--- src/rtl/vga_pkg.sv ---
// rtl/vga_pkg.sv - VGA timing sets, timing struct and sync polarity constants.
package vga_pkg;

    typedef struct packed {
        logic [15:0] active;
        logic [15:0] fp;
        logic [15:0] sync;
        logic [15:0] bp;
    } vga_axis_t;

    typedef struct packed {
        vga_axis_t h;
        vga_axis_t v;
        logic      hpol;
        logic      vpol;
    } vga_timing_t;

    localparam logic SYNC_ACTIVE_LOW  = 1'b0;
    localparam logic SYNC_ACTIVE_HIGH = 1'b1;

    localparam int MAX_PIXEL_LATENCY = 7;

    localparam vga_timing_t VGA_640X480_60 = '{
        h:    '{active: 16'd640, fp: 16'd16, sync: 16'd96,  bp: 16'd48},
        v:    '{active: 16'd480, fp: 16'd10, sync: 16'd2,   bp: 16'd33},
        hpol: SYNC_ACTIVE_LOW,
        vpol: SYNC_ACTIVE_LOW
    };

    localparam vga_timing_t VGA_800X600_60 = '{
        h:    '{active: 16'd800, fp: 16'd40, sync: 16'd128, bp: 16'd88},
        v:    '{active: 16'd600, fp: 16'd1,  sync: 16'd4,   bp: 16'd23},
        hpol: SYNC_ACTIVE_HIGH,
        vpol: SYNC_ACTIVE_HIGH
    };

    function automatic int axis_total(input vga_axis_t a);
        return int'(a.active) + int'(a.fp) + int'(a.sync) + int'(a.bp);
    endfunction

endpackage

--- src/rtl/vga_timing_gen_if.sv ---
// rtl/vga_timing_gen_if.sv - Pixel-side bundle between timing generator, renderer and pins.
interface vga_timing_gen_if #(
    parameter int XW      = 10,
    parameter int YW      = 10,
    parameter int COLOR_W = 4
);
    logic               pix_en;
    logic [XW-1:0]      x;
    logic [YW-1:0]      y;
    logic               active;
    logic               line_start;
    logic               frame_start;
    logic [COLOR_W-1:0] red;
    logic [COLOR_W-1:0] green;
    logic [COLOR_W-1:0] blue;
    logic               hsync;
    logic               vsync;
    logic [COLOR_W-1:0] vga_red;
    logic [COLOR_W-1:0] vga_green;
    logic [COLOR_W-1:0] vga_blue;

    modport master (
        input  pix_en, red, green, blue,
        output x, y, active, line_start, frame_start,
               hsync, vsync, vga_red, vga_green, vga_blue
    );

    modport slave (
        output pix_en, red, green, blue,
        input  x, y, active, line_start, frame_start,
               hsync, vsync, vga_red, vga_green, vga_blue
    );
endinterface

--- src/rtl/vga_delay_line.sv ---
// rtl/vga_delay_line.sv - Enable-gated shift register; DEPTH=0 is a straight wire.
module vga_delay_line #(
    parameter int WIDTH = 1,
    parameter int DEPTH = 1
) (
    input  logic             clk,
    input  logic             rst,
    input  logic             en_i,
    input  logic [WIDTH-1:0] data_i,
    output logic [WIDTH-1:0] data_o
);

    if (DEPTH == 0) begin : g_pass
        assign data_o = data_i;
    end else begin : g_shift
        logic [WIDTH-1:0] stage_q [DEPTH];

        always_ff @(posedge clk or posedge rst) begin
            if (rst) begin
                for (int i = 0; i < DEPTH; i++) begin
                    stage_q[i] <= '0;
                end
            end else if (en_i) begin
                stage_q[0] <= data_i;
                for (int i = 1; i < DEPTH; i++) begin
                    stage_q[i] <= stage_q[i-1];
                end
            end
        end

        assign data_o = stage_q[DEPTH-1];
    end

endmodule

--- src/rtl/vga_timing_gen.sv ---
// rtl/vga_timing_gen.sv - Parametrised VGA H/V counters, region decode, strobes and pin stage.
module vga_timing_gen
    import vga_pkg::*;
#(
    parameter int H_ACTIVE      = int'(VGA_640X480_60.h.active),
    parameter int H_FP          = int'(VGA_640X480_60.h.fp),
    parameter int H_SYNC        = int'(VGA_640X480_60.h.sync),
    parameter int H_BP          = int'(VGA_640X480_60.h.bp),
    parameter int V_ACTIVE      = int'(VGA_640X480_60.v.active),
    parameter int V_FP          = int'(VGA_640X480_60.v.fp),
    parameter int V_SYNC        = int'(VGA_640X480_60.v.sync),
    parameter int V_BP          = int'(VGA_640X480_60.v.bp),
    parameter bit HSYNC_POL     = SYNC_ACTIVE_LOW,
    parameter bit VSYNC_POL     = SYNC_ACTIVE_LOW,
    parameter int COLOR_W       = 4,
    parameter int PIXEL_LATENCY = 1
) (
    input  logic      clk,
    input  logic      reset,
    vga_timing_gen_if.master vga
);

    localparam int H_TOTAL = H_ACTIVE + H_FP + H_SYNC + H_BP;
    localparam int V_TOTAL = V_ACTIVE + V_FP + V_SYNC + V_BP;
    localparam int XW      = $clog2(H_TOTAL);
    localparam int YW      = $clog2(V_TOTAL);

    localparam logic [XW-1:0] X_LAST   = XW'(H_TOTAL - 1);
    localparam logic [YW-1:0] Y_LAST   = YW'(V_TOTAL - 1);
    localparam logic [XW:0]   H_VIS    = (XW+1)'(H_ACTIVE);
    localparam logic [XW:0]   HS_BEGIN = (XW+1)'(H_ACTIVE + H_FP);
    localparam logic [XW:0]   HS_END   = (XW+1)'(H_ACTIVE + H_FP + H_SYNC);
    localparam logic [YW:0]   V_VIS    = (YW+1)'(V_ACTIVE);
    localparam logic [YW:0]   VS_BEGIN = (YW+1)'(V_ACTIVE + V_FP);
    localparam logic [YW:0]   VS_END   = (YW+1)'(V_ACTIVE + V_FP + V_SYNC);

    if (H_ACTIVE <= 0 || H_FP <= 0 || H_SYNC <= 0 || H_BP <= 0 ||
        V_ACTIVE <= 0 || V_FP <= 0 || V_SYNC <= 0 || V_BP <= 0 ||
        PIXEL_LATENCY < 0 || PIXEL_LATENCY > MAX_PIXEL_LATENCY) begin : g_param_check
        $error("vga_timing_gen: timing parameter is zero or PIXEL_LATENCY out of 0..7");
    end

    logic [XW-1:0]      x_q, x_d;
    logic [YW-1:0]      y_q, y_d;
    logic               x_wrap, y_wrap;
    logic               line_start_q, line_start_d;
    logic               frame_start_q, frame_start_d;
    logic               hsync_q, hsync_d;
    logic               vsync_q, vsync_d;
    logic [COLOR_W-1:0] red_q, red_d;
    logic [COLOR_W-1:0] green_q, green_d;
    logic [COLOR_W-1:0] blue_q, blue_d;

    logic               active_raw, hs_raw, vs_raw;
    logic [2:0]         dl_in, dl_out;

    // Region is a pure compare on the counters, so it can never skew against x/y.
    always_comb begin
        active_raw = ({1'b0, x_q} < H_VIS) && ({1'b0, y_q} < V_VIS);
        hs_raw     = ({1'b0, x_q} >= HS_BEGIN) && ({1'b0, x_q} < HS_END);
        vs_raw     = ({1'b0, y_q} >= VS_BEGIN) && ({1'b0, y_q} < VS_END);
        dl_in      = {active_raw, hs_raw, vs_raw};
    end

    vga_delay_line #(
        .WIDTH (3),
        .DEPTH (PIXEL_LATENCY)
    ) u_align (
        .clk    (clk),
        .rst    (reset),
        .en_i   (vga.pix_en),
        .data_i (dl_in),
        .data_o (dl_out)
    );

    always_comb begin
        x_wrap        = (x_q == X_LAST);
        y_wrap        = (y_q == Y_LAST);
        x_d           = x_wrap ? '0 : x_q + XW'(1);
        y_d           = y_q;
        if (x_wrap) begin
            y_d = y_wrap ? '0 : y_q + YW'(1);
        end
        line_start_d  = vga.pix_en && x_wrap;
        frame_start_d = vga.pix_en && x_wrap && y_wrap;
        hsync_d       = dl_out[1] ^ ~HSYNC_POL;
        vsync_d       = dl_out[0] ^ ~VSYNC_POL;
        red_d         = dl_out[2] ? vga.red   : '0;
        green_d       = dl_out[2] ? vga.green : '0;
        blue_d        = dl_out[2] ? vga.blue  : '0;
    end

    // Strobes are refreshed every clk so they stay one clk wide even with a sparse pix_en.
    always_ff @(posedge clk or posedge reset) begin
        if (reset) begin
            x_q           <= '0;
            y_q           <= '0;
            line_start_q  <= 1'b0;
            frame_start_q <= 1'b0;
            hsync_q       <= ~HSYNC_POL;
            vsync_q       <= ~VSYNC_POL;
            red_q         <= '0;
            green_q       <= '0;
            blue_q        <= '0;
        end else begin
            line_start_q  <= line_start_d;
            frame_start_q <= frame_start_d;
            if (vga.pix_en) begin
                x_q     <= x_d;
                y_q     <= y_d;
                hsync_q <= hsync_d;
                vsync_q <= vsync_d;
                red_q   <= red_d;
                green_q <= green_d;
                blue_q  <= blue_d;
            end
        end
    end

    assign vga.x           = x_q;
    assign vga.y           = y_q;
    assign vga.active      = active_raw;
    assign vga.line_start  = line_start_q;
    assign vga.frame_start = frame_start_q;
    assign vga.hsync       = hsync_q;
    assign vga.vsync       = vsync_q;
    assign vga.vga_red     = red_q;
    assign vga.vga_green   = green_q;
    assign vga.vga_blue    = blue_q;

endmodule

--- src/flat_wrapper.sv ---
// flat-port wrapper written by rule: the top's interface ports become plain ports
module vga_timing_gen_flat import vga_pkg::*;
#(
    parameter int H_ACTIVE      = int'(VGA_640X480_60.h.active),
    parameter int H_FP          = int'(VGA_640X480_60.h.fp),
    parameter int H_SYNC        = int'(VGA_640X480_60.h.sync),
    parameter int H_BP          = int'(VGA_640X480_60.h.bp),
    parameter int V_ACTIVE      = int'(VGA_640X480_60.v.active),
    parameter int V_FP          = int'(VGA_640X480_60.v.fp),
    parameter int V_SYNC        = int'(VGA_640X480_60.v.sync),
    parameter int V_BP          = int'(VGA_640X480_60.v.bp),
    parameter bit HSYNC_POL     = SYNC_ACTIVE_LOW,
    parameter bit VSYNC_POL     = SYNC_ACTIVE_LOW,
    parameter int COLOR_W       = 4,
    parameter int PIXEL_LATENCY = 1
)
  (clk, reset, vga_pix_en, vga_red, vga_green, vga_blue, vga_x, vga_y, vga_active, vga_line_start, vga_frame_start, vga_hsync, vga_vsync, vga_vga_red, vga_vga_green, vga_vga_blue);
  vga_timing_gen_if #(.XW(4), .YW(3), .COLOR_W(COLOR_W)) vga_i ();
  input  logic clk;
  input  logic reset;
  input wire logic [$bits(vga_i.pix_en)-1:0] vga_pix_en;
  input wire logic [$bits(vga_i.red)-1:0] vga_red;
  input wire logic [$bits(vga_i.green)-1:0] vga_green;
  input wire logic [$bits(vga_i.blue)-1:0] vga_blue;
  output wire logic [$bits(vga_i.x)-1:0] vga_x;
  output wire logic [$bits(vga_i.y)-1:0] vga_y;
  output wire logic [$bits(vga_i.active)-1:0] vga_active;
  output wire logic [$bits(vga_i.line_start)-1:0] vga_line_start;
  output wire logic [$bits(vga_i.frame_start)-1:0] vga_frame_start;
  output wire logic [$bits(vga_i.hsync)-1:0] vga_hsync;
  output wire logic [$bits(vga_i.vsync)-1:0] vga_vsync;
  output wire logic [$bits(vga_i.vga_red)-1:0] vga_vga_red;
  output wire logic [$bits(vga_i.vga_green)-1:0] vga_vga_green;
  output wire logic [$bits(vga_i.vga_blue)-1:0] vga_vga_blue;
  assign vga_i.pix_en = vga_pix_en;
  assign vga_i.red = vga_red;
  assign vga_i.green = vga_green;
  assign vga_i.blue = vga_blue;
  assign vga_x = vga_i.x;
  assign vga_y = vga_i.y;
  assign vga_active = vga_i.active;
  assign vga_line_start = vga_i.line_start;
  assign vga_frame_start = vga_i.frame_start;
  assign vga_hsync = vga_i.hsync;
  assign vga_vsync = vga_i.vsync;
  assign vga_vga_red = vga_i.vga_red;
  assign vga_vga_green = vga_i.vga_green;
  assign vga_vga_blue = vga_i.vga_blue;
  vga_timing_gen #(.H_ACTIVE(H_ACTIVE), .H_FP(H_FP), .H_SYNC(H_SYNC), .H_BP(H_BP), .V_ACTIVE(V_ACTIVE), .V_FP(V_FP), .V_SYNC(V_SYNC), .V_BP(V_BP), .HSYNC_POL(HSYNC_POL), .VSYNC_POL(VSYNC_POL), .COLOR_W(COLOR_W), .PIXEL_LATENCY(PIXEL_LATENCY)) u_core (.clk(clk), .reset(reset), .vga(vga_i));
endmodule
--- config.mk ---
export PLATFORM = asap7
export DESIGN_NAME = vga_timing_gen_flat
export DESIGN_NICKNAME = d
export VERILOG_FILES = /design/src/rtl/vga_pkg.sv /design/src/rtl/vga_timing_gen_if.sv /design/src/rtl/vga_delay_line.sv /design/src/rtl/vga_timing_gen.sv /design/src/flat_wrapper.sv
export SDC_FILE = /design/constraint.sdc
export NUM_CORES = 1
export LEC_CHECK = 0
export BUFFER_PORTS_ARGS = -buffer_cell BUFx4_ASAP7_75t_R
export CORE_MARGIN = 0.75
export CORE_UTILIZATION = 56
export CORNER = BC
export DETAILED_ROUTE_END_ITERATION = 12
export PLACE_DENSITY = 0.83
export SYNTH_ARGS = -nofsm -noshare
export SYNTH_HDL_FRONTEND = slang
export SYNTH_SLANG_ARGS = --single-unit
--- constraint.sdc ---
# times in ps, capacitances in fF
create_clock -name clk -period 277 [get_ports clk]
set_clock_uncertainty 20 [all_clocks]
set_input_delay 27.7 -clock clk [delete_from_list [all_inputs] [get_ports clk]]
set_output_delay 27.7 -clock clk [all_outputs]
set_load 2 [all_outputs]
==> results.py <==
metrics = {
    "cts": {
        "htree_num_levels": 2,
        "cts_root_buf": "BUFx2",
        "clock_latency_ps": 39,
        "cts-buffers-inserted": 5,
        "clk_path_buf_depth": 2,
        "path_clk_slew_ps": 24,
        "postCtsSetupRepairBufs": 0,
        "cts_tree": "done",
        "cts.sinks": 39,
    },
    "finish": {
        "nNetsFinal": 286,
        "antenna_cells": 0,
        "fillerInstances": 207,
        "drive_gt1_share_pct": 37.9,
        "syn_to_final_growth_pct": 32.6,
        "stdcell_area_um2": 35.9,
    },
    "logic_synthesis": {
        "synthesis.area_um2": 27.1,
        "synthTopCellsByCount": "39 x DFFASRHQNx1, 32 x INVx1, 14 x AO22x1",
        "ys_ff_latch": 39,
        "synth_cell_types": 27,
        "synth-main-ff-cell": "DFFASRHQNx1",
        "yosysTopAreaCell": "DFFASRHQNx1",
        "synthXorXnorAreaFrac_pct": 6.52,
        "synthSimpleGateAreaFrac_pct": 16.3,
        "synthArstFlopShare_pct": 100,
        "yosysSeqAreaShare_pct": 54.6,
        "synthCells": 173,
        "synth_top_area_share_pct": 54.6,
        "synthTopCellsByArea": "DFFASRHQNx1 55%, AO22x1 6.8%, INVx1 5.2%",
        "synth.avg_cell_area_um2": 0.156,
        "ys_warn_count": 1,
        "synth.most_common_cell": "DFFASRHQNx1",
        "synth_comb_area_leader": "simple AND/OR/NAND/NOR gates",
        "synth-compound-area-share_pct": 13.1,
        "synth_fa_ha_area_share_pct": 0,
    },
    "critical_path": {
        "path_cells": "OR2x2 -> OR5x2 -> OR3x2 -> OR5x1 -> XOR2x2",
        "cp.arrival_ps": 272,
        "crit_path_max_fanout": 14,
        "path_class": "reg2reg",
        "rrSetupSlack_ps": 12,
        "critPathLaunchType": "flop",
        "crit_path_end_kind": "flop",
        "worst_ep_required_time_ps": 284,
        "slowest_stage": "DFFASRHQNx1",
        "cpPeakStageDelay_ps": 54,
    },
    "power_and_ir_drop": {
        "power.leakage_nw": 17.2,
        "vdd_drop_max_mv": 3.46,
        "powerDensity_mw_per_mm2": 16100,
    },
    "routing": {
        "route.vias.total": 1854,
        "first_iter_violations": 20,
        "ant_nets": 0,
        "drc": 0,
        "wl_per_cell_um": 1.48,
        "drt-pass1-iter-count": 4,
        "drt-total-wl_um": 476,
        "via_per_inst": 5.76,
    },
    "sta": {
        "tns_ps": 0,
        "min_period_over_period_pct": 95.6,
        "drv_slew": 0,
        "clock.fmax_mhz": 3780,
        "fin_ws_ps": 12.1,
        "tightest_slew_ps": 105,
        "layout_min_cycle_time_ps": 265,
        "rsz0062_at_grt": "no",
        "hold_viol": 0,
        "finalSetupViolCount": 0,
        "slew_headroom_pct": 67.2,
    },
    "grt": {
        "grt_max_degree": 24,
        "grt_util_all_layers_pct": 9.01,
        "grt_first_pass_wirelength_um": 795,
        "first_global_vias": 1772,
        "gr-total-overflow": 0,
    },
    "die": {
        "core.rowCount": 25,
        "die_height_um": 8.45,
        "start_util_pct": 58.0,
        "die_w_um": 8.45,
        "core_area_um2": 46.7,
        "io-pin-count": 39,
        "die-area_um2": 71.4,
    },
    "placement": {
        "port_buffers": 38,
        "place_congestion": 0.527,
        "place_area_um2": 33.1,
        "place_ws_ps": 16.5,
        "dp_hpwl_um": 317,
    },
    "flow_run": {
        "max_cap_viol_count": 0,
    },
    "hold_path": {
        "hp-class": "in2reg",
    },
    "outcome": {
        "status": "finished, final reports clean",
    },
}
worst paths after layout:
kind / to / from / cells past startpoint
max: u_core.y_q[7]$_DFFE_PP0P_ / u_core.x_q[4]$_DFFE_PP0P_ / 5
min: u_core.u_align.data_o[2]$_DFFE_PP0P_ / vga_pix_en / 3
max reg2reg: u_core.y_q[7]$_DFFE_PP0P_ / u_core.x_q[4]$_DFFE_PP0P_ / 5
min reg2reg: u_core.u_align.data_o[1]$_DFFE_PP0P_ / u_core.u_align.data_o[1]$_DFFE_PP0P_ / 1
max in group asynchronous: u_core.x_q[5]$_DFFE_PP0P_ / reset / 4
min in group asynchronous: u_core.vga.vga_red[2]$_DFFE_PP0P_ / reset / 3
state kept, by name, indices dropped and copies added (netlist names):
| signal | count |
|---|---|
| u_core.vga.line_start | 1 |
| u_core.vga.frame_start | 1 |
| u_core.vga.vga_blue | 4 |
| u_core.vga.vga_green | 4 |
| u_core.x_q | 10 |
| u_core.vga.vsync | 1 |
| u_core.vga.vga_red | 4 |
| u_core.vga.hsync | 1 |
| u_core.y_q | 10 |
| u_core.u_align.data_o | 3 |
layout by cell type (no fill, tap or decap):
cell type	Yosys	routed
DFFASRHQNx1	39	39
TIEHIx1	1	39
BUFx4	0	38
BUFx2	12	33
INVx1	32	32
AO22x1	14	14
NOR2x1	7	7
OR3x1	6	6
XOR2x2	6	6
OR4x1	6	6
OR2x2	5	5
AND2x2	5	5
XNOR2x2	5	5
OA21x2	5	5
AO21x1	4	4
OAI21x1	4	4
NAND2x1	4	4
AND3x1	4	4
AND4x1	3	3
NAND3x1	2	2
AOI21x1	2	2
BUFx8	0	2
BUFx3	1	2
OR5x2	1	1
OR3x2	1	1
OR5x1	1	1
AND5x1	1	1
OAI22x1	1	1
what timing repair did:
action,in CTS,in global routing
hold buffers,27,0
resized for setup,0,0
endpoints found under the setup margin,0,0
endpoints found under the hold margin,30,0
stage by stage:
stage	hold slack, ps	utilization, %	cells	power [mW]
2_1_floorplan	10.2	-	211	0.404
3_3_place_gp	17.1	71.0	287	0.444
3_5_place_dp	18.2	71.0	287	0.446
4_1_cts	3.61	76.9	322	0.578
5_1_grt	2.99	76.9	322	0.596
6_report	4.41	76.9	322	0.578
cell families (layout without fill, tap and decap cells):
family                 Yosys count  after routing
XOR/XNOR                        11             11
AO/OA/AOI/OAI                   30             30
flip-flops                      39             39
buffers and inverters           46            107
other                            1             39
AND/OR/NAND/NOR                 46             46
layer usage:
metal / GRT usage, % / share of wire, % / vias up / wire length [um]
M2: 18.7 / 33 / 1012 / 159
M7: 0 / 0 / - / 0
M5: 2.91 / 3.8 / 0 / 18
M4: 3.42 / 10 / 25 / 49
M1: - / - / 713 / -
M6: 0 / 0 / 0 / 0
M3: 19.0 / 52 / 104 / 249
critical path: cells and delay by family, from the launching register on:
| family | cells | cell delay (ps) |
|---|---|---|
| flip-flops | 1 | 54 |
| AND/OR/NAND/NOR | 4 | 152 |
| XOR/XNOR | 1 | 25 |
area by class of cell:
| cell class | count | area [um^2] | share of cell area, % |
|---|---|---|---|
| flip-flops and latches | 39 | 14.8 | 41.2 |
| multi-input cells | 87 | 9.72 | 27.1 |
| repair buffers | 67 | 6.02 | 16.8 |
| tie cells | 39 | 1.71 | 4.75 |
| well taps | 50 | 1.46 | 4.06 |
| inverters | 32 | 1.40 | 3.90 |
| clock buffers | 8 | 0.787 | 2.19 |
power breakdown:
part | internal [mW] | switching, mW | total, mW
registers | 0.219 | 0.0445 | 0.263
logic | 0.111 | 0.0757 | 0.187
clock network | 0.0613 | 0.0672 | 0.128
total | 0.391 | 0.187 | 0.578
Note: power is estimated with default switching activity, not from simulation.
